This run uses the ASAP7 PDK with modified .lib files. The gates' delay, capacitance and power values were changed, so the results differ from those of the original ASAP7. The other PDK files (.lef, .gds, wire RC) are unchanged.

--- config.mk ---
export PLATFORM = asap7
export DESIGN_NAME = seg7_scan_decoder
export DESIGN_NICKNAME = d
export VERILOG_FILES = /design/src/rtl/seg7_scan_decoder.sv
export SDC_FILE = /design/constraint.sdc
export NUM_CORES = 1
export LEC_CHECK = 0
export BUFFER_PORTS_ARGS = -buffer_cell BUFx2_ASAP7_75t_R
export CELL_PAD_IN_SITES_DETAIL_PLACEMENT = 1
export CELL_PAD_IN_SITES_GLOBAL_PLACEMENT = 1
export CORE_MARGIN = 3
export CORE_UTILIZATION = 50
export CORNER = WC
export DETAILED_ROUTE_END_ITERATION = 8
export PLACE_DENSITY = 0.86
export RECOVER_POWER = 25
export SYNTH_ARGS = -nofsm -noshare
export SYNTH_HDL_FRONTEND = slang
export SYNTH_SLANG_ARGS = --single-unit
export WC_NLDM_LIB_FILES = /design/modified/asap7sc7p5t_AO_RVT_SS_nldm_211120.lib /design/modified/asap7sc7p5t_INVBUF_RVT_SS_nldm_220122.lib /design/modified/asap7sc7p5t_OA_RVT_SS_nldm_211120.lib /design/modified/asap7sc7p5t_SIMPLE_RVT_SS_nldm_211120.lib /design/modified/asap7sc7p5t_SEQ_RVT_SS_nldm_220123.lib
--- constraint.sdc ---
# times in ps, capacitances in fF
create_clock -name clk -period 1380 [get_ports clk]
set_clock_uncertainty 15 [all_clocks]
set_input_delay 69 -clock clk [delete_from_list [all_inputs] [get_ports clk]]
set_output_delay 69 -clock clk [all_outputs]
set_load 3 [all_outputs]
--- src/rtl/seg7_scan_decoder.sv ---
// Recovers per-position hex digits from a multiplexed active-low 7-segment scan.
// Define SEG7_STABLE_FILTER_EN to require STABLE identical samples before a commit.
module seg7_scan_decoder #(
  parameter int NDIG   = 4,
  parameter int STABLE = 3
) (
  input  logic              clk,
  input  logic              clrn,
  input  logic [6:0]        seg_n,
  input  logic [NDIG-1:0]   an_n,
  output logic [4*NDIG-1:0] digits,
  output logic [NDIG-1:0]   blank,
  output logic              upd,
  output logic [2:0]        upd_idx,
  output logic              err
);

`ifdef SEG7_STABLE_FILTER_EN
  localparam bit FILTER_EN = 1'b1;
`else
  localparam bit FILTER_EN = 1'b0;
`endif
  localparam logic [3:0] STAB = FILTER_EN ? 4'(STABLE) : 4'd1;

  typedef enum logic [1:0] {IDLE, TRACK, DONE} state_t;

  state_t              state_q, state_d;
  logic [3:0]          cnt_q, cnt_d;
  logic [6:0]          seg_s_q, run_seg_q;
  logic [NDIG-1:0]     an_s_q, run_an_q;
  logic [4*NDIG-1:0]   digits_q;
  logic [NDIG-1:0]     blank_q;
  logic                upd_q, err_q;
  logic [2:0]          idx_q;
  logic                valid, same, commit;
  logic [2:0]          sel;
  logic [5:0]          dec;

  // {decodable, blank, nibble}
  function automatic logic [5:0] decode(input logic [6:0] s);
    case (s)
      7'b1000000: decode = {2'b10, 4'h0};
      7'b1111001: decode = {2'b10, 4'h1};
      7'b0100100: decode = {2'b10, 4'h2};
      7'b0110000: decode = {2'b10, 4'h3};
      7'b0011001: decode = {2'b10, 4'h4};
      7'b0010010: decode = {2'b10, 4'h5};
      7'b0000010: decode = {2'b10, 4'h6};
      7'b1111000: decode = {2'b10, 4'h7};
      7'b0000000: decode = {2'b10, 4'h8};
      7'b0010000: decode = {2'b10, 4'h9};
      7'b0001000: decode = {2'b10, 4'hA};
      7'b0000011: decode = {2'b10, 4'hB};
      7'b1000110: decode = {2'b10, 4'hC};
      7'b0100001: decode = {2'b10, 4'hD};
      7'b0000110: decode = {2'b10, 4'hE};
      7'b0001110: decode = {2'b10, 4'hF};
      7'b1111111: decode = {2'b11, 4'h0};
      default:    decode = 6'b000000;
    endcase
  endfunction

  always_ff @(posedge clk) begin
    if (!clrn) begin
      seg_s_q <= '1;
      an_s_q  <= '1;
    end else begin
      seg_s_q <= seg_n;
      an_s_q  <= an_n;
    end
  end

  always_comb begin
    valid = $onehot(~an_s_q);
    same  = ({an_s_q, seg_s_q} == {run_an_q, run_seg_q});
    dec   = decode(seg_s_q);
    sel   = 3'd0;
    for (int i = 0; i < NDIG; i++)
      if (!an_s_q[i]) sel = 3'(i);
  end

  always_comb begin
    state_d = state_q;
    cnt_d   = cnt_q;
    commit  = 1'b0;
    case (state_q)
      IDLE:
        if (valid) begin
          state_d = TRACK;
          cnt_d   = 4'd1;
        end
      TRACK:
        if (!valid) begin
          state_d = IDLE;
          cnt_d   = 4'd0;
        end else if (same) begin
          cnt_d = cnt_q + 4'd1;
        end else begin
          cnt_d = 4'd1;
        end
      DONE:
        if (!valid) begin
          state_d = IDLE;
          cnt_d   = 4'd0;
        end else if (!same) begin
          state_d = TRACK;
          cnt_d   = 4'd1;
        end
      default: begin
        state_d = IDLE;
        cnt_d   = 4'd0;
      end
    endcase
    // Reaching the threshold commits on the same edge; DONE then blocks re-commit.
    if (state_d == TRACK && cnt_d == STAB) begin
      commit  = 1'b1;
      state_d = DONE;
    end
  end

  always_ff @(posedge clk) begin
    if (!clrn) begin
      state_q   <= IDLE;
      cnt_q     <= 4'd0;
      run_seg_q <= '1;
      run_an_q  <= '1;
      digits_q  <= '0;
      blank_q   <= '1;
      upd_q     <= 1'b0;
      err_q     <= 1'b0;
      idx_q     <= 3'd0;
    end else begin
      state_q <= state_d;
      cnt_q   <= cnt_d;
      upd_q   <= 1'b0;
      err_q   <= 1'b0;
      if (valid) begin
        run_seg_q <= seg_s_q;
        run_an_q  <= an_s_q;
      end
      if (commit) begin
        if (dec[5]) begin
          upd_q <= 1'b1;
          idx_q <= sel;
          for (int i = 0; i < NDIG; i++) begin
            if (3'(i) == sel) begin
              blank_q[i] <= dec[4];
              if (!dec[4]) digits_q[4*i +: 4] <= dec[3:0];
            end
          end
        end else begin
          err_q <= 1'b1;
        end
      end
    end
  end

  assign digits  = digits_q;
  assign blank   = blank_q;
  assign upd     = upd_q;
  assign upd_idx = idx_q;
  assign err     = err_q;

endmodule

--- asap7_excerpts/config.mk ---
# From asap7/config.mk (excerpt)
# A value set with ?= is a default, which the design's own settings replace.
export DONT_USE_CELLS          = *x1p*_ASAP7* *xp*_ASAP7*
export DONT_USE_CELLS          += SDF* ICG*
export IO_PLACER_H             ?= M4
export IO_PLACER_V             ?= M5
export MIN_ROUTING_LAYER       ?= M2
export MIN_CLK_ROUTING_LAYER   ?= M4
export MAX_ROUTING_LAYER       ?= M7
--- asap7_excerpts/tech.lef ---
# From asap7/lef/asap7_tech_1x_201209.lef (excerpt)
LAYER M2
  TYPE ROUTING ;
  DIRECTION HORIZONTAL ;
  WIDTH 0.018 ;
  PITCH 0.045 0.036 ;
END M2
LAYER M3
  TYPE ROUTING ;
  DIRECTION VERTICAL ;
  PITCH 0.036 ;
  WIDTH 0.018 ;
END M3
LAYER M4
  TYPE ROUTING ;
  DIRECTION HORIZONTAL ;
  PITCH 0.048 ;
  WIDTH 0.024 ;
END M4
LAYER M5
  TYPE ROUTING ;
  DIRECTION VERTICAL ;
  PITCH 0.048 ;
  WIDTH 0.024 ;
END M5
LAYER M6
  TYPE ROUTING ;
  DIRECTION HORIZONTAL ;
  PITCH 0.064 ;
  WIDTH 0.032 ;
END M6
LAYER M7
  TYPE ROUTING ;
  DIRECTION VERTICAL ;
  PITCH 0.064 ;
  WIDTH 0.032 ;
  TYPE ROUTING ;
  DIRECTION VERTICAL ;
END M7
# From asap7/lef/asap7sc7p5t_28_R_1x_220121a.lef (excerpt)
SITE asap7sc7p5t
  CLASS CORE ;
  SIZE 0.054 BY 0.270 ;
END asap7sc7p5t
--- asap7_excerpts/setRC.tcl ---
# From asap7/setRC.tcl (excerpt)
# kohm/um and fF/um, for estimates until the routed wires are extracted.
set_layer_rc -layer M2 -resistance 4.62311E-02 -capacitance 1.84542E-01
set_layer_rc -layer M3 -resistance 3.63251E-02 -capacitance 1.53955E-01
set_layer_rc -layer M4 -resistance 2.03083E-02 -capacitance 1.89434E-01
set_layer_rc -layer M5 -resistance 1.93005E-02 -capacitance 1.71593E-01
set_layer_rc -layer M6 -resistance 1.18619E-02 -capacitance 1.76146E-01
set_layer_rc -layer M7 -resistance 1.25311E-02 -capacitance 1.47030E-01
set_wire_rc -signal -resistance 3.23151E-02 -capacitance 1.73323E-01
set_wire_rc -clock -resistance 5.13971E-02 -capacitance 1.44549E-01
--- asap7_excerpts/modified/cells.lib ---
/* modified .lib: these are not the original PDK's values */
/* An excerpt, not the whole library; the values are the modified ones that the flow read. It holds,
   for a selection of cell families, the type with the most total area after synthesis of the first
   run. Some cells of the worst setup path after synthesis of the first run are included. Some of
   that path's arcs have their delay table, with only the index points near the path's slews and
   loads. Where several tables fit an arc's edges, the slowest sets its delay; tables that set no
   delay on this path are left out. The other tables are samples, cut to their first index points.
   All files have the units and conditions of the first. Other cells, attributes and tables are
   omitted. */
/* /design/modified/asap7sc7p5t_AO_RVT_SS_nldm_211120.lib (modified) */
library (asap7sc7p5t_AO_RVT_SS_nldm_211120) {
  delay_model : table_lookup;
  capacitive_load_unit (1,ff);
  leakage_power_unit : "1pW";
  time_unit : "1ps";
  voltage_unit : "1V";
  nom_voltage : 0.63;
  lu_table_template (delay_template_7x7_x1) {
    variable_1 : input_net_transition;
    variable_2 : total_output_net_capacitance;
  }
  power_lut_template (power_template_7x7_x1) {
    variable_1 : input_transition_time;
    variable_2 : total_output_net_capacitance;
  }
  cell (AO21x1_ASAP7_75t_R) {
    area : 0.08748;
    leakage_power () {
      value : 670.139;
    }
    pin (Y) {
      direction : output;
      function : "(A1 * A2) + (B)";
      internal_power () {
        related_pin : "B";
        when : "(!A1 * !A2)";
        rise_power (power_template_7x7_x1) {
          index_1 ("5, 10, 20");
          index_2 ("0.72, 1.44");
          values ( \
            "0.0644026, 0.0665153", \
            "0.062537, 0.0647315", \
            "0.0591071, 0.0610487" \
          );
        }
      }
    }
    pin (A1) {
      direction : input;
      capacitance : 0.555666;
    }
    pin (A2) {
      direction : input;
      capacitance : 0.570512;
    }
    pin (B) {
      direction : input;
      capacitance : 0.571472;
    }
  }
  cell (AO21x2_ASAP7_75t_R) {
    area : 0.10206;
    pin (Y) {
      direction : output;
      function : "(A1 * A2) + (B)";
      timing () {
        related_pin : "A2";
        timing_sense : positive_unate;
        timing_type : combinational;
        cell_rise (delay_template_7x7_x1) {
          index_1 ("10, 20, 40");
          index_2 ("1.44, 2.88, 5.76");
          values ( \
            "25.9243, 30.7977, 39.2605", \
            "28.6605, 33.469, 41.9331", \
            "33.9627, 38.7499, 47.189" \
          );
        }
      }
    }
    pin (A1) {
      direction : input;
      capacitance : 0.556149;
    }
    pin (A2) {
      direction : input;
      capacitance : 0.572061;
    }
    pin (B) {
      direction : input;
      capacitance : 0.572711;
    }
  }
}
/* /design/modified/asap7sc7p5t_INVBUF_RVT_SS_nldm_220122.lib (modified) */
library (asap7sc7p5t_INVBUF_RVT_SS_nldm_211120) {
  lu_table_template (delay_template_7x7_x1) {
    variable_1 : input_net_transition;
    variable_2 : total_output_net_capacitance;
  }
  cell (BUFx12f_ASAP7_75t_R) {
    area : 0.26244;
    pin (Y) {
      direction : output;
      function : "A";
      timing () {
        related_pin : "A";
        timing_sense : positive_unate;
        timing_type : combinational;
        cell_rise (delay_template_7x7_x1) {
          index_1 ("20, 40");
          index_2 ("5.76, 11.52, 23.04");
          values ( \
            "28.5751, 32.8012, 40.3183", \
            "35.586, 39.8512, 47.3211" \
          );
        }
      }
    }
    pin (A) {
      direction : input;
      capacitance : 2.11052;
    }
  }
  cell (BUFx2_ASAP7_75t_R) {
    area : 0.0729;
    leakage_power () {
      value : 1225.84;
    }
    pin (Y) {
      direction : output;
      function : "A";
    }
    pin (A) {
      direction : input;
      capacitance : 0.491305;
    }
  }
  cell (INVx1_ASAP7_75t_R) {
    area : 0.04374;
    leakage_power () {
      value : 579.87;
    }
    pin (Y) {
      direction : output;
      function : "!A";
      timing () {
        related_pin : "A";
        timing_sense : negative_unate;
        timing_type : combinational;
        cell_rise (delay_template_7x7_x1) {
          index_1 ("5, 10");
          index_2 ("0.72, 1.44, 2.88");
          values ( \
            "7.2533, 10.675, 17.4315", \
            "8.54502, 11.9903, 18.7545" \
          );
        }
      }
    }
    pin (A) {
      direction : input;
      capacitance : 0.856574;
    }
  }
}
/* /design/modified/asap7sc7p5t_OA_RVT_SS_nldm_211120.lib (modified) */
library (asap7sc7p5t_OA_RVT_SS_nldm_211120) {
  lu_table_template (delay_template_7x7_x1) {
    variable_1 : input_net_transition;
    variable_2 : total_output_net_capacitance;
  }
  cell (OA21x2_ASAP7_75t_R) {
    area : 0.10206;
    leakage_power () {
      value : 1347.67;
    }
    pin (Y) {
      direction : output;
      function : "(A1 * B) + (A2 * B)";
      timing () {
        related_pin : "A1";
        timing_sense : positive_unate;
        timing_type : combinational;
        cell_rise (delay_template_7x7_x1) {
          index_1 ("5, 10, 20");
          index_2 ("1.44, 2.88, 5.76");
          values ( \
            "28.9894, 34.5595, 44.2815", \
            "30.4593, 36.0371, 45.7622", \
            "33.7735, 39.3247, 49.0572" \
          );
        }
      }
    }
    pin (A1) {
      direction : input;
      capacitance : 0.507875;
    }
    pin (A2) {
      direction : input;
      capacitance : 0.537495;
    }
    pin (B) {
      direction : input;
      capacitance : 0.526292;
    }
  }
}
/* /design/modified/asap7sc7p5t_SIMPLE_RVT_SS_nldm_211120.lib (modified) */
library (asap7sc7p5t_SIMPLE_RVT_SS_nldm_211120) {
  lu_table_template (delay_template_7x7_x1) {
    variable_1 : input_net_transition;
    variable_2 : total_output_net_capacitance;
  }
  power_lut_template (power_template_7x7_x1) {
    variable_1 : input_transition_time;
    variable_2 : total_output_net_capacitance;
  }
  cell (AND3x4_ASAP7_75t_R) {
    area : 0.20412;
    pin (Y) {
      direction : output;
      function : "(A * B * C)";
      timing () {
        related_pin : "A";
        timing_sense : positive_unate;
        timing_type : combinational;
        cell_rise (delay_template_7x7_x1) {
          index_1 ("40, 80, 160");
          index_2 ("2.88, 5.76, 11.52, 23.04");
          values ( \
            "47.921, 54.6512, 65.9721, 85.8359", \
            "58.1672, 64.9179, 76.315, 96.4203", \
            "71.9429, 78.8288, 90.2778, 110.54" \
          );
        }
      }
    }
    pin (A) {
      direction : input;
      capacitance : 1.0784;
    }
    pin (B) {
      direction : input;
      capacitance : 1.02966;
    }
    pin (C) {
      direction : input;
      capacitance : 1.06662;
    }
  }
  cell (AND4x1_ASAP7_75t_R) {
    area : 0.10206;
    leakage_power () {
      value : 802.372;
    }
    pin (Y) {
      direction : output;
      function : "(A * B * C * D)";
      timing () {
        related_pin : "D";
        timing_sense : positive_unate;
        timing_type : combinational;
        cell_rise (delay_template_7x7_x1) {
          index_1 ("20, 40, 80");
          index_2 ("0.72, 1.44, 2.88");
          values ( \
            "47.3567, 54.0054, 65.2091", \
            "50.7867, 57.4005, 68.5703", \
            "56.2927, 63.1327, 74.5086" \
          );
        }
      }
      internal_power () {
        related_pin : "D";
        rise_power (power_template_7x7_x1) {
          index_1 ("5, 10, 20");
          index_2 ("0.72, 1.44");
          values ( \
            "0.0548924, 0.0564117", \
            "0.0536543, 0.0550303", \
            "0.0517956, 0.0531931" \
          );
        }
      }
    }
    pin (A) {
      direction : input;
      capacitance : 0.641551;
    }
    pin (B) {
      direction : input;
      capacitance : 0.592692;
    }
    pin (C) {
      direction : input;
      capacitance : 0.588478;
    }
    pin (D) {
      direction : input;
      capacitance : 0.610718;
    }
  }
  cell (MAJx2_ASAP7_75t_R) {
    area : 0.13122;
    leakage_power () {
      value : 1452.95;
    }
    pin (Y) {
      direction : output;
      function : "(A * B) + (A * C) + (B * C)";
      timing () {
        related_pin : "C";
        timing_sense : positive_unate;
        timing_type : combinational;
        when : "(!A * B)";
        cell_fall (delay_template_7x7_x1) {
          index_1 ("10, 20, 40");
          index_2 ("1.44, 2.88, 5.76");
          values ( \
            "40.0424, 45.1708, 53.5113", \
            "42.8444, 47.9593, 56.3153", \
            "47.8575, 52.9632, 61.2924" \
          );
        }
      }
    }
    pin (A) {
      direction : input;
      capacitance : 0.750438;
    }
    pin (B) {
      direction : input;
      capacitance : 1.41241;
    }
    pin (C) {
      direction : input;
      capacitance : 1.19154;
    }
  }
  cell (NAND2x1_ASAP7_75t_R) {
    area : 0.08748;
    leakage_power () {
      value : 407.96;
    }
    pin (Y) {
      direction : output;
      function : "(!A) + (!B)";
      timing () {
        related_pin : "A";
        timing_sense : negative_unate;
        timing_type : combinational;
        cell_rise (delay_template_7x7_x1) {
          index_1 ("5, 10, 20");
          index_2 ("0.72, 1.44");
          values ( \
            "10.5673, 13.9181", \
            "11.7281, 15.1076", \
            "14.2255, 17.5846" \
          );
        }
      }
    }
    pin (A) {
      direction : input;
      capacitance : 0.961895;
    }
    pin (B) {
      direction : input;
      capacitance : 0.961422;
    }
  }
  cell (NOR2x1_ASAP7_75t_R) {
    area : 0.08748;
    leakage_power () {
      value : 622.164;
    }
    pin (Y) {
      direction : output;
      function : "(!A * !B)";
      timing () {
        related_pin : "A";
        timing_sense : negative_unate;
        timing_type : combinational;
        cell_rise (delay_template_7x7_x1) {
          index_1 ("5, 10, 20");
          index_2 ("0.72, 1.44, 2.88");
          values ( \
            "11.4347, 15.2477, 22.7907", \
            "12.773, 16.6143, 24.1883", \
            "15.0898, 18.9599, 26.5799" \
          );
        }
      }
    }
    pin (A) {
      direction : input;
      capacitance : 1.09064;
    }
    pin (B) {
      direction : input;
      capacitance : 1.10856;
    }
  }
  cell (OR3x1_ASAP7_75t_R) {
    area : 0.08748;
    leakage_power () {
      value : 805.166;
    }
    pin (Y) {
      direction : output;
      function : "(A) + (B) + (C)";
      timing () {
        related_pin : "C";
        timing_sense : positive_unate;
        timing_type : combinational;
        cell_fall (delay_template_7x7_x1) {
          index_1 ("10, 20");
          index_2 ("0.72, 1.44");
          values ( \
            "31.8839, 35.8651", \
            "33.3287, 37.3038" \
          );
        }
      }
    }
    pin (A) {
      direction : input;
      capacitance : 0.659015;
    }
    pin (B) {
      direction : input;
      capacitance : 0.613084;
    }
    pin (C) {
      direction : input;
      capacitance : 0.613709;
    }
  }
  cell (TIELOx1_ASAP7_75t_R) {
    area : 0.04374;
    leakage_power () {
      value : 1.03679;
    }
    pin (L) {
      direction : output;
      function : "0";
    }
  }
  cell (XNOR2x2_ASAP7_75t_R) {
    area : 0.16038;
    leakage_power () {
      value : 1377.58;
    }
    pin (Y) {
      direction : output;
      function : "(A * B) + (!A * !B)";
      timing () {
        related_pin : "A";
        timing_sense : positive_unate;
        timing_type : combinational;
        when : "B";
        cell_rise (delay_template_7x7_x1) {
          index_1 ("5, 10, 20");
          index_2 ("1.44, 2.88");
          values ( \
            "28.6811, 33.9741", \
            "29.8713, 35.1663", \
            "32.2173, 37.5026" \
          );
        }
      }
    }
    pin (A) {
      direction : input;
      capacitance : 0.929257;
    }
    pin (B) {
      direction : input;
      capacitance : 0.884555;
    }
  }
}
/* /design/modified/asap7sc7p5t_SEQ_RVT_SS_nldm_220123.lib (modified) */
library (asap7sc7p5t_SEQ_RVT_SS_nldm_220123) {
  lu_table_template (delay_template_7x7) {
    variable_1 : input_net_transition;
    variable_2 : total_output_net_capacitance;
  }
  power_lut_template (passive_power_template_7x1) {
    variable_1 : input_transition_time;
  }
  cell (DFFHQNx1_ASAP7_75t_R) {
    area : 0.2916;
    leakage_power () {
      value : 1794.5;
    }
    pin (QN) {
      direction : output;
      function : "IQN";
      timing () {
        related_pin : "CLK";
        timing_sense : non_unate;
        timing_type : rising_edge;
        cell_fall (delay_template_7x7) {
          index_1 ("5, 10");
          index_2 ("1.44, 2.88, 5.76");
          values ( \
            "78.7965, 92.136, 111.556", \
            "80.6413, 93.9941, 113.42" \
          );
        }
      }
    }
    pin (CLK) {
      direction : input;
      capacitance : 0.527033;
      internal_power () {
        when : "(!D * !QN)";
        fall_power (passive_power_template_7x1) {
          index_1 ("5, 10, 20");
          values ( \
            "0.383607, 0.381819, 0.378337" \
          );
        }
      }
    }
    pin (D) {
      direction : input;
      capacitance : 0.619177;
    }
    ff (IQN,IQNN) {
      clocked_on : "CLK";
      next_state : "!D";
    }
  }
}
(results with the modified .lib)
# Use of the excerpt's cells after synthesis of the first run
synth_cell_usage:
  columns: ["cell_type", "count", "area_um2"]
  rows:
  - ["DFFHQNx1", 52, 15.163]
  - ["AO21x1", 34, 2.974]
  - ["AND4x1", 28, 2.858]
  - ["INVx1", 42, 1.837]
  - ["XNOR2x2", 11, 1.764]
  - ["NAND2x1", 19, 1.662]
  - ["OA21x2", 15, 1.531]
  - ["BUFx2", 16, 1.166]
  - ["OR3x1", 12, 1.050]
  - ["NOR2x1", 9, 0.787]
  - ["BUFx12f", 2, 0.525]
  - ["AO21x2", 4, 0.408]
  - ["AND3x4", 1, 0.204]
  - ["MAJx2", 1, 0.131]
  - ["TIELOx1", 1, 0.044]
  - ["other types (25)", 109, 12.539]
  - ["total", 356, 44.644]

# Worst setup path after synthesis of the first run, arc by arc
# Ideal clock, no wire load.
synth_path_start:
  kind: "reg2reg"
  launch_clock_arrival_ps: 0.0
synth_path_arcs:
  columns: ["cell_type", "pins", "edges", "input_transition_ps", "output_load_fF", "cell_delay_ps"]
  rows:
  - ["DFFHQNx1", "CLK to QN", "rise to fall", 0.0, 1.88, 81.0]
  - ["BUFx6f", "A to Y", "fall to fall", 45.5, 7.53, 45.7]
  - ["MAJx2", "C to Y", "fall to fall", 22.4, 1.15, 42.4]
  - ["OR3x1", "C to Y", "fall to fall", 16.6, 1.08, 34.9]
  - ["BUFx6f", "A to Y", "fall to fall", 16.5, 7.54, 35.3]
  - ["AND2x4", "B to Y", "fall to fall", 21.5, 3.04, 33.9]
  - ["AOI221x1", "C to Y", "fall to rise", 16.9, 0.61, 17.4]
  - ["AND4x1", "D to Y", "rise to rise", 26.8, 2.56, 63.9]
  - ["AND3x4", "A to Y", "rise to rise", 49.0, 7.06, 59.5]
  - ["BUFx12f", "A to Y", "rise to rise", 38.8, 5.75, 35.2]
  - ["AND3x2", "C to Y", "rise to rise", 16.0, 2.27, 48.7]
  - ["AO21x2", "A2 to Y", "rise to rise", 30.1, 0.62, 28.6]
synth_path_end:
  t_arrival_ps: 526.4
  required_time_ps: 1336.7
  setup_slack_ps: 810.3

(results with the modified .lib)
==> metrics.yaml, run 1 <==
clock_tree:
  cts_resized: 0
  clock_latency_ps: 103
  clock-root-buffer: "BUFx2"
  cts_buffers: 5
  cts_setup_buffers: 0
  clkTransAtPathRegs_ps: 99
  cts_buffer_depth: 2
  cts_hold_buf: 22
  tritoncts: "done"
  htree_levels: 2
  clock_sinks: 52
drt:
  wl_m3_um: 449
  wl_m4_um: 80
  drc: 0
  antenna_left: 0
  via_per_inst: 6.741
  wl_m2_um: 368
  drtPass1Iterations: 3
  routed_wl_um: 913
  wire_per_inst_um: 1.972
  drt_iter0_markers: 81
  vias: 3121
logic_synthesis:
  ys_warn_count: 1
  synth_nets: 369
  synth-main-ff-cell: "DFFHQNx1"
  ys_seq_area_frac: 0.3396
  synth.cell_area_um2: 44.64
  ys_async_sr_fraction: 0
  avgSynthCellArea_um2: 0.1254
  yosysUniqueCellTypes: 40
  syn_inst: 356
  ys_seq_elements: 52
setup_path:
  path_max_fanout: 32
  r2r_end: "digits[13]$_SDFFE_PN0P_"
  r2r_setup_slack_ps: 688
  slowest_delay_ps: 163
  crit_type: "reg2reg"
  worstReg2RegStart: "an_s_q[2]$_SDFF_PN1_"
  cp.arrival_ps: 762
  worstPathRequired_ps: 1450
  reg2reg_depth: 8
  cp_slowest_cell: "DFFHQNx1"
  path_cells: "NOR3x1 > NAND2x1 > NAND2x2 > OA211x2 > AOI211x1 > AND3x4 > AND3x2 > AO21x2"
  end_kind: "flip-flop"
  worstSetupStartpointType: "flip-flop"
power_and_ir_drop:
  leakage_nw: 341.6
  power_density_nw_per_um2: 1398
  vdd.ir_drop.worst_mv: 0.6320
grt:
  grt_use_total: 0.04493
  grt_pass1_vias: 2947
  grt_overflow: 0
  grt_max_degree: 33
  grt_first_pass_wirelength_um: 1445
timing:
  max_freq_mhz: 1445
  worstMarginPinSlew_ps: 267.7
  layout_setup_ws_ps: 687.9
  post-route-min-period_ps: 692.1
  hold_viol: 0
  drv_slew: 0
  period_share: 0.5015
  finalSetupTns_ps: 0
  setup_violations: 0
  relSlewSlack: 0.1634
  rsz0062_at_grt: "no"
final_layout:
  drive_above_1_share: 0.3696
  antenna_cells: 0
  area_delta_synth_final_pct: 9.242
  finalNetCount: 407
  fin_cells: 463
floorplanning:
  dieHeight_um: 15.45
  pin_count: 38
  rows: 34
  die_area_um2: 238.7
  dieWidth_um: 15.45
  core-area_um2: 86.26
  start_util: 0.5176
flow_run:
  drv_cap: 0
min_path:
  holdPathStages: 4
  min_to: "an_s_q[3]$_SDFF_PN1_"
  worstHoldStart: "an_n[3]"
  hold_path_class: "in2reg"
place:
  dp_hpwl_um: 670.8
  gp_congestion: 0.5286
  io_buffers: 36
  place_inst: 433
  dpl_worst_slack_ps: 708.9
outcome:
  status: "complete, no violations"
==> where the power goes <==
group          total (W)  internal [W]  switching [W]
Sequential     0.0000335     0.0000310     0.00000240
Combinational  0.0000137    0.00000607     0.00000742
Clock          0.0000209    0.00000747      0.0000135
==> critical path: cells and delay by family (launching register included) <==
kind,cells,cell delay (ps)
and+or+nand+nor,5,338
DFF,1,163
AOI/OAI and AO/OA,3,146
==> worst max path at each step <==
stage,from,to,slack (ps),cells past startpoint
floorplan,an_s_q[2]$_SDFF_PN1_,digits[12]$_SDFFE_PN0P_,810,11
global placement,an_s_q[1]$_SDFF_PN1_,digits[14]$_SDFFE_PN0P_,725,8
detailed placement,an_s_q[1]$_SDFF_PN1_,digits[14]$_SDFFE_PN0P_,709,8
CTS,an_s_q[2]$_SDFF_PN1_,digits[14]$_SDFFE_PN0P_,698,8
global route,an_s_q[2]$_SDFF_PN1_,digits[14]$_SDFFE_PN0P_,671,8
finish,an_s_q[2]$_SDFF_PN1_,digits[13]$_SDFFE_PN0P_,688,8
==> area by class of cell <==
cell class | count | area (um^2)
clock inverters | 2 | 0.1750
tie cells | 1 | 0.04374
repair buffers | 58 | 4.228
fillers | 641 | 37.49
inverters | 42 | 1.837
multi-input cells | 234 | 24.71
clock buffers | 6 | 0.6269
flip-flops and latches | 52 | 15.16
well taps | 68 | 1.983
==> Yosys cell counts, types with 5 or more instances <==
master / number / area share
OA21x2: 15 / 0.034
INVx1: 42 / 0.041
XNOR2x2: 11 / 0.040
BUFx6f: 6 / 0.020
AND4x1: 28 / 0.064
NAND2x1: 19 / 0.037
AO21x1: 34 / 0.067
BUFx2: 16 / 0.026
DFFHQNx1: 52 / 0.34
OR3x1: 12 / 0.024
AOI211x1: 9 / 0.035
AND3x1: 22 / 0.043
OA211x2: 5 / 0.013
NOR2x1: 9 / 0.018
OR2x2: 11 / 0.022
AND2x2: 24 / 0.047
==> cell usage in the layout (no fill, tap or decap), types with 3 or more instances in the layout <==
cell,netlist,final
BUFx2,16,63
DFFHQNx1,52,52
INVx1,42,42
AO21x1,34,34
AND4x1,28,28
AND2x2,24,24
AND3x1,22,22
NAND2x1,19,19
OA21x2,15,15
OR3x1,12,12
OR2x2,11,11
XNOR2x2,11,11
NOR2x1,9,9
AOI211x1,9,9
OA211x2,5,5
AO21x2,4,4
NAND3x1,3,3
OAI21x1,3,3
AOI21x1,3,3
==> state kept, by name, summed over array words and instances, names as in the netlist <==
| register | flops |
|---|---|
| run_an_q | 4 |
| state_q | 2 |
| cnt_q | 4 |
| upd | 1 |
| seg_s_q | 7 |
| err | 1 |
| an_s_q | 4 |
| upd_idx | 2 |
| digits | 16 |
| run_seg_q | 7 |
| blank | 4 |
==> stage by stage <==
stage	hold WS (ps)	area (um^2)	power, W	util
floorplan	61.29	44.64	0.00004704	-
global placement	82.34	46.36	0.00004710	0.5375
detailed placement	84.09	46.36	0.00004729	0.5375
CTS	14.26	48.77	0.00006841	0.5654
global route	8.966	48.77	0.00007031	0.5654
finish	16.72	48.77	0.00006818	0.5654
==> layer usage <==
metal	share of wire	vias to the layer above	track usage
M7	0	-	0
M6	0	0	0
M5	0.016	0	0.007880
M4	0.088	28	0.02182
M3	0.49	117	0.09039
M2	0.40	1696	0.09665
M1	-	1280	-
==> cell families (layout without fill, tap and decap cells) <==
group                      count (synthesis)  after routing  synth area share
AOI/OAI and AO/OA                         79             79            0.1960
other                                      1              1         0.0009798
adders and majority gates                  1              1          0.002939
xor gates and xnor gates                  14             14           0.05095
buffers and inverters                     69            108            0.1058
and+or+nand+nor                          140            140            0.3037
DFF                                       52             52            0.3396
No activity file was read; power rests on OpenSTA's default activity.
==> run 2, diff against run 1 <==
- CORE_UTILIZATION: 50 -> 47
- PLACE_DENSITY: 0.86 -> 0.81
- clock period: 1380 -> 650 ps (I/O delays scaled with it)
(results with the modified .lib)
==> run 2 against run 1 <==
Net effect: via count increased by 2.9%; largest cell class unchanged; combinational power increased to 2.5 times the previous value; critical endpoint is now upd_idx[1]$_SDFFE_PN0P_; clock power increased by 72%; cell count increased by 5.8%.
==> metrics.yaml, run 2 (synthesis gave the netlist of run 1 again) <==
final_layout:
  largest_reg_flops: 16
  multi_input_area_um2: 24.82
  final_util: 0.5517
  design_area_um2: 50.68
  nFillCells: 693
  drive_above_1_share: 0.4071
  final_cell_mix: "BUFx2, DFFHQNx1, INVx1, AO21x1, AND4x1"
  final_common_cell: "BUFx2"
  area_delta_synth_final_pct: 13.52
  antenna_cells: 0
  finalNetCount: 433
  regArea_um2: 15.16
setup_path:
  worstSetupStartpointType: "flip-flop"
  cp_num_buf_inv: 0
  reg2reg_depth: 7
  cp_top_family: "simple AND/OR/NAND/NOR gates"
  cp.arrival_ps: 676
  worstPathRequired_ps: 716
  path_max_fanout: 16
  end_kind: "flip-flop"
  path_cells: "NOR3x1 > NAND2x1 > NAND2x2 > OA211x2 > AOI211x1 > AND3x2 > OA211x2"
  crit_type: "reg2reg"
  path_common_cell: "OA211x2"
  slowest_delay_ps: 127
  cp_slowest_cell: "DFFHQNx1"
  worst-path-stages: 7
power_and_ir_drop:
  power_density_nw_per_um2: 2737
  cell_internal_pwr_w: 0.00008945
  leakage_nw: 363.5
  clkPwrFrac: 0.259
  p_comb_frac: 0.248
  switching_share: 0.3526
  p_seq_frac: 0.493
  vdd.ir_drop.worst_mv: 0.9662
  power.switching_w: 0.00004892
drt:
  wire_per_inst_um: 1.931
  drc: 0
  drt_iter0_markers: 77
  vias: 3211
  routed_wl_um: 946
  drtPass1Iterations: 4
  antenna_left: 0
  via_per_inst: 6.553
floorplanning:
  dieHeight_um: 15.75
  start_util: 0.4860
  pin_count: 38
  rows: 35
  dieWidth_um: 15.75
  die_area_um2: 247.9
  core-area_um2: 91.85
grt:
  grt_pass1_vias: 3019
  grt_first_pass_wirelength_um: 1478
  grt_overflow: 0
  grt_use_total: 0.04492
  grt_max_degree: 33
outcome:
  status: "complete, no violations"
place:
  dp_hpwl_um: 701.6
  place_area_um2: 47.56
  gp_congestion: 0.5298
  io_buffers: 36
timing:
  max_freq_mhz: 1638
  period_share: 0.9392
  worstMarginPinSlew_ps: 269.2
  post-route-min-period_ps: 610.5
  setup_violations: 0
  hold_viol: 0
  finalSetupTns_ps: 0
  drv_slew: 0
  rsz0062_at_grt: "no"
  relSlewSlack: 0.1586
flow_run:
  drv_cap: 0
clock_tree:
  clkTransAtPathRegs_ps: 92
  cts_buffer_depth: 2
  clock_latency_ps: 100
  cts_resized: 0
  clock-root-buffer: "BUFx2"
  cts_setup_buffers: 0
  htree_levels: 2
  tritoncts: "done"
  cts_buffers: 5
  clock_sinks: 52
min_path:
  holdPathStages: 5
  hold_path_class: "in2reg"
run 2: cell count changes in the layout (fill, tap and decap cells not counted), sizes merged:
| cell | previous run | this run |
|---|---|---|
| BUF | 64 | 88 |
| AND3 | 25 | 26 |
run 2: repair_timing:
item | in CTS | in global routing
hold endpoints to repair | 20 | 0
setup endpoints to repair | 0 | 4
hold buffers | 34 | 0
run 2: final cells by class:
class	count	area share
multi-input combinational	235	0.4896
tie	1	0.0008631
timing repair buffer	83	0.1231
tap	70	0.04028
inverter	42	0.03625
clock inverter	2	0.003452
sequential	52	0.2992
clock buffer	5	0.007192
run 2: worst paths after layout:
check	from	endpoint	slack (ps)
max	an_s_q[2]$_SDFF_PN1_	upd_idx[1]$_SDFFE_PN0P_	40
min	seg_n[1]	seg_s_q[1]$_SDFF_PN1_	13
max reg2reg	an_s_q[2]$_SDFF_PN1_	upd_idx[1]$_SDFFE_PN0P_	40
min reg2reg	digits[5]$_SDFFE_PN0P_	digits[5]$_SDFFE_PN0P_	86
run 2: tightest hold or removal path, stage by stage:
cell,delay (ps)
BUFx2,25
BUFx2,29
BUFx2,29
OR2x2,23
BUFx2,29
run 2: power groups by stage:
stage          combinational (W)  clock [W]  sequential [W]
3_3_place_gp           0.0000308          0       0.0000707
6_report               0.0000344  0.0000359       0.0000684
5_1_grt                0.0000361  0.0000387       0.0000688
3_5_place_dp           0.0000311          0       0.0000708
4_1_cts                0.0000341  0.0000368       0.0000685
2_1_floorplan          0.0000297          0       0.0000698
run 2: layer usage:
metal / routed length [um] / GRT usage / part of all wire / vias to the layer above
M7: 0 / 0 / 0 / -
M6: 0 / 0 / 0 / 0
M5: 15 / 0.007723 / 0.016 / 0
M4: 80 / 0.01806 / 0.085 / 26
M3: 465 / 0.09080 / 0.49 / 139
M2: 386 / 0.1000 / 0.41 / 1712
M1: - / - / - / 1334
run 2: stage by stage:
step / hold WS, ps / instances / power (W) / setup WS [ps]
final: 13.46 / 490 / 0.0001387 / 39.53
after detailed placement: 51.57 / 448 / 0.0001019 / 44.26
after CTS: 7.495 / 489 / 0.0001393 / 21.74
after global placement: 51.17 / 448 / 0.0001015 / 52.43
after global routing: 3.743 / 490 / 0.0001435 / 16.50
after floorplan: 24.79 / 356 / 0.00009949 / 80.33
==> run 3, diff against run 2 <==
- BUFFER_PORTS_ARGS: -buffer_cell BUFx2_ASAP7_75t_R -> unset
- CORE_UTILIZATION: 47 -> 50
- DONT_BUFFER_PORTS: unset -> 1
- clock period: 650 -> 630 ps (I/O delays scaled with it)
(results with the modified .lib)
==> run 3 against run 2 <==
Net effect: worst hold slack got worse by 1.9 ps; clock-buffer cell count rose by 2; power rose by 9.5%; via count rose by 0.44%; sequential share of layout area rose by 0.70 points; cell count fell by 4.3%; clock power rose by 27%; combinational power rose by 4%; critical endpoint is now upd$_SDFF_PN0_; highest routed layer unchanged.
==> metrics.yaml, run 3 (synthesis gave the netlist of run 1 again) <==
setup_path:
  crit_type: "reg2reg"
  slowest_delay_ps: 134
  cp_slowest_cell: "DFFHQNx1"
  cp_top_family: "simple AND/OR/NAND/NOR gates"
  path_cells: "MAJx2 > OR3x1 > AND2x4 > AOI221x1 > AND4x1 > AND3x2 > AND2x2"
  cp_num_buf_inv: 0
  path_max_fanout: 16
  worstPathRequired_ps: 695
  end_kind: "flip-flop"
  cp.arrival_ps: 672
  worstSetupStartpointType: "flip-flop"
clock_tree:
  clock_sinks: 52
  clkTransAtPathRegs_ps: 88
  htree_levels: 2
  tritoncts: "done"
  cts_buffer_depth: 2
  cts_buffers: 5
  cts_resized: 0
  clock_latency_ps: 102
  clock-root-buffer: "BUFx2"
power_and_ir_drop:
  power_density_nw_per_um2: 3069
  vdd.ir_drop.worst_mv: 1.149
  leakage_nw: 340.1
flow_run:
  drv_cap: 0
floorplanning:
  start_util: 0.5176
  dieHeight_um: 15.45
  pin_count: 38
  rows: 34
  dieWidth_um: 15.45
  core-area_um2: 86.26
  die_area_um2: 238.7
grt:
  grt_overflow: 0
  grt_first_pass_wirelength_um: 1585
  grt_use_total: 0.04950
  grt_pass1_vias: 3085
  grt_max_degree: 33
drt:
  wl_m4_um: 100
  drtPass1Iterations: 4
  vias: 3225
  top_layer: "M5"
  drc: 0
  via_per_inst: 6.876
  drt_iter0_markers: 58
  wire_per_inst_um: 2.168
  wl_m3_um: 502
  antenna_left: 0
  wl_m2_um: 392
  routed_wl_um: 1017
final_layout:
  area_delta_synth_final_pct: 10.91
  drive_above_1_share: 0.3791
  fin_cells: 469
  antenna_cells: 0
  final_util: 0.5740
  design_area_um2: 49.51
  final_cell_mix: "DFFHQNx1, BUFx2, INVx1, AO21x1, AND4x1"
  largest_reg_flops: 16
  finalNetCount: 413
timing:
  hold_viol: 0
  period_share: 0.9633
  worstMarginPinSlew_ps: 241.7
  finalSetupTns_ps: 0
  post-route-min-period_ps: 606.9
  drv_slew: 0
  rsz0062_at_grt: "no"
  relSlewSlack: 0.2446
  setup_violations: 0
  max_freq_mhz: 1648
  hold_ws_ps: 11.58
place:
  dp_hpwl_um: 685
  gp_congestion: 0.5298
  place_inst: 413
  place_area_um2: 45.20
  io_buffers: 0
outcome:
  status: "complete, no violations"
min_path:
  hold_path_class: "in2reg"
==> run 3: changes by cell type in the layout (fill, tap and decap cells not counted), sizes merged <==
cell  before  now
BUF       88   70
INV       44   43
==> run 3: area by class of cell <==
| class | count | area, um^2 |
|---|---|---|
| multi-input combinational | 235 | 24.82 |
| inverter | 42 | 1.837 |
| tie | 1 | 0.04374 |
| sequential | 52 | 15.16 |
| clock inverter | 1 | 0.05832 |
| timing repair buffer | 63 | 4.884 |
| fill | 650 | 36.74 |
| clock buffer | 7 | 0.7290 |
| tap | 68 | 1.983 |
==> run 3: power by group <==
part / internal [W] / switching, W / total, W
Clock: 0.0000178 / 0.0000278 / 0.0000456
Sequential: 0.0000678 / 0.00000266 / 0.0000706
Combinational: 0.0000156 / 0.0000199 / 0.0000357
==> run 3: worst register-to-register path, delay by kind of cell (launching register included) <==
| family | cells | stage delay, ps |
|---|---|---|
| AOI/OAI and AO/OA | 1 | 19 |
| adders and majority gates | 1 | 62 |
| DFF | 1 | 134 |
| and+or+nand+nor | 5 | 357 |
==> run 3: worst paths after layout <==
| check | slack [ps] | from | depth (start not counted) | to |
|---|---|---|---|---|
| max | 23 | an_s_q[1]$_SDFF_PN1_ | 7 | upd$_SDFF_PN0_ |
| max reg2reg | 23 | an_s_q[1]$_SDFF_PN1_ | 7 | upd$_SDFF_PN0_ |
| min | 12 | seg_n[3] | 5 | seg_s_q[3]$_SDFF_PN1_ |
| min reg2reg | 86 | seg_s_q[5]$_SDFF_PN1_ | 2 | run_seg_q[5]$_SDFFE_PN1P_ |
==> run 3: repair_timing <==
| item | CTS | global route |
|---|---|---|
| setup buffers | 0 | 0 |
| endpoints found under the hold margin | 46 | 0 |
| setup endpoints to repair | 0 | 4 |
| hold buffers | 47 | 0 |
==> run 3: stage by stage <==
stage	setup slack (ps)	power, W
detailed placement	23.62	0.0001028
global placement	37.06	0.0001025
floorplan	60.33	0.0001026
CTS	16.15	0.0001513
finish	23.14	0.0001520
global route	4.788	0.0001560
==> run 3: metal layers <==
layer	vias up	GRT usage
M1	1293	-
M2	1742	0.1060
M3	166	0.1008
M4	24	0.02150
M5	0	0.01034
M6	0	0
M7	-	0
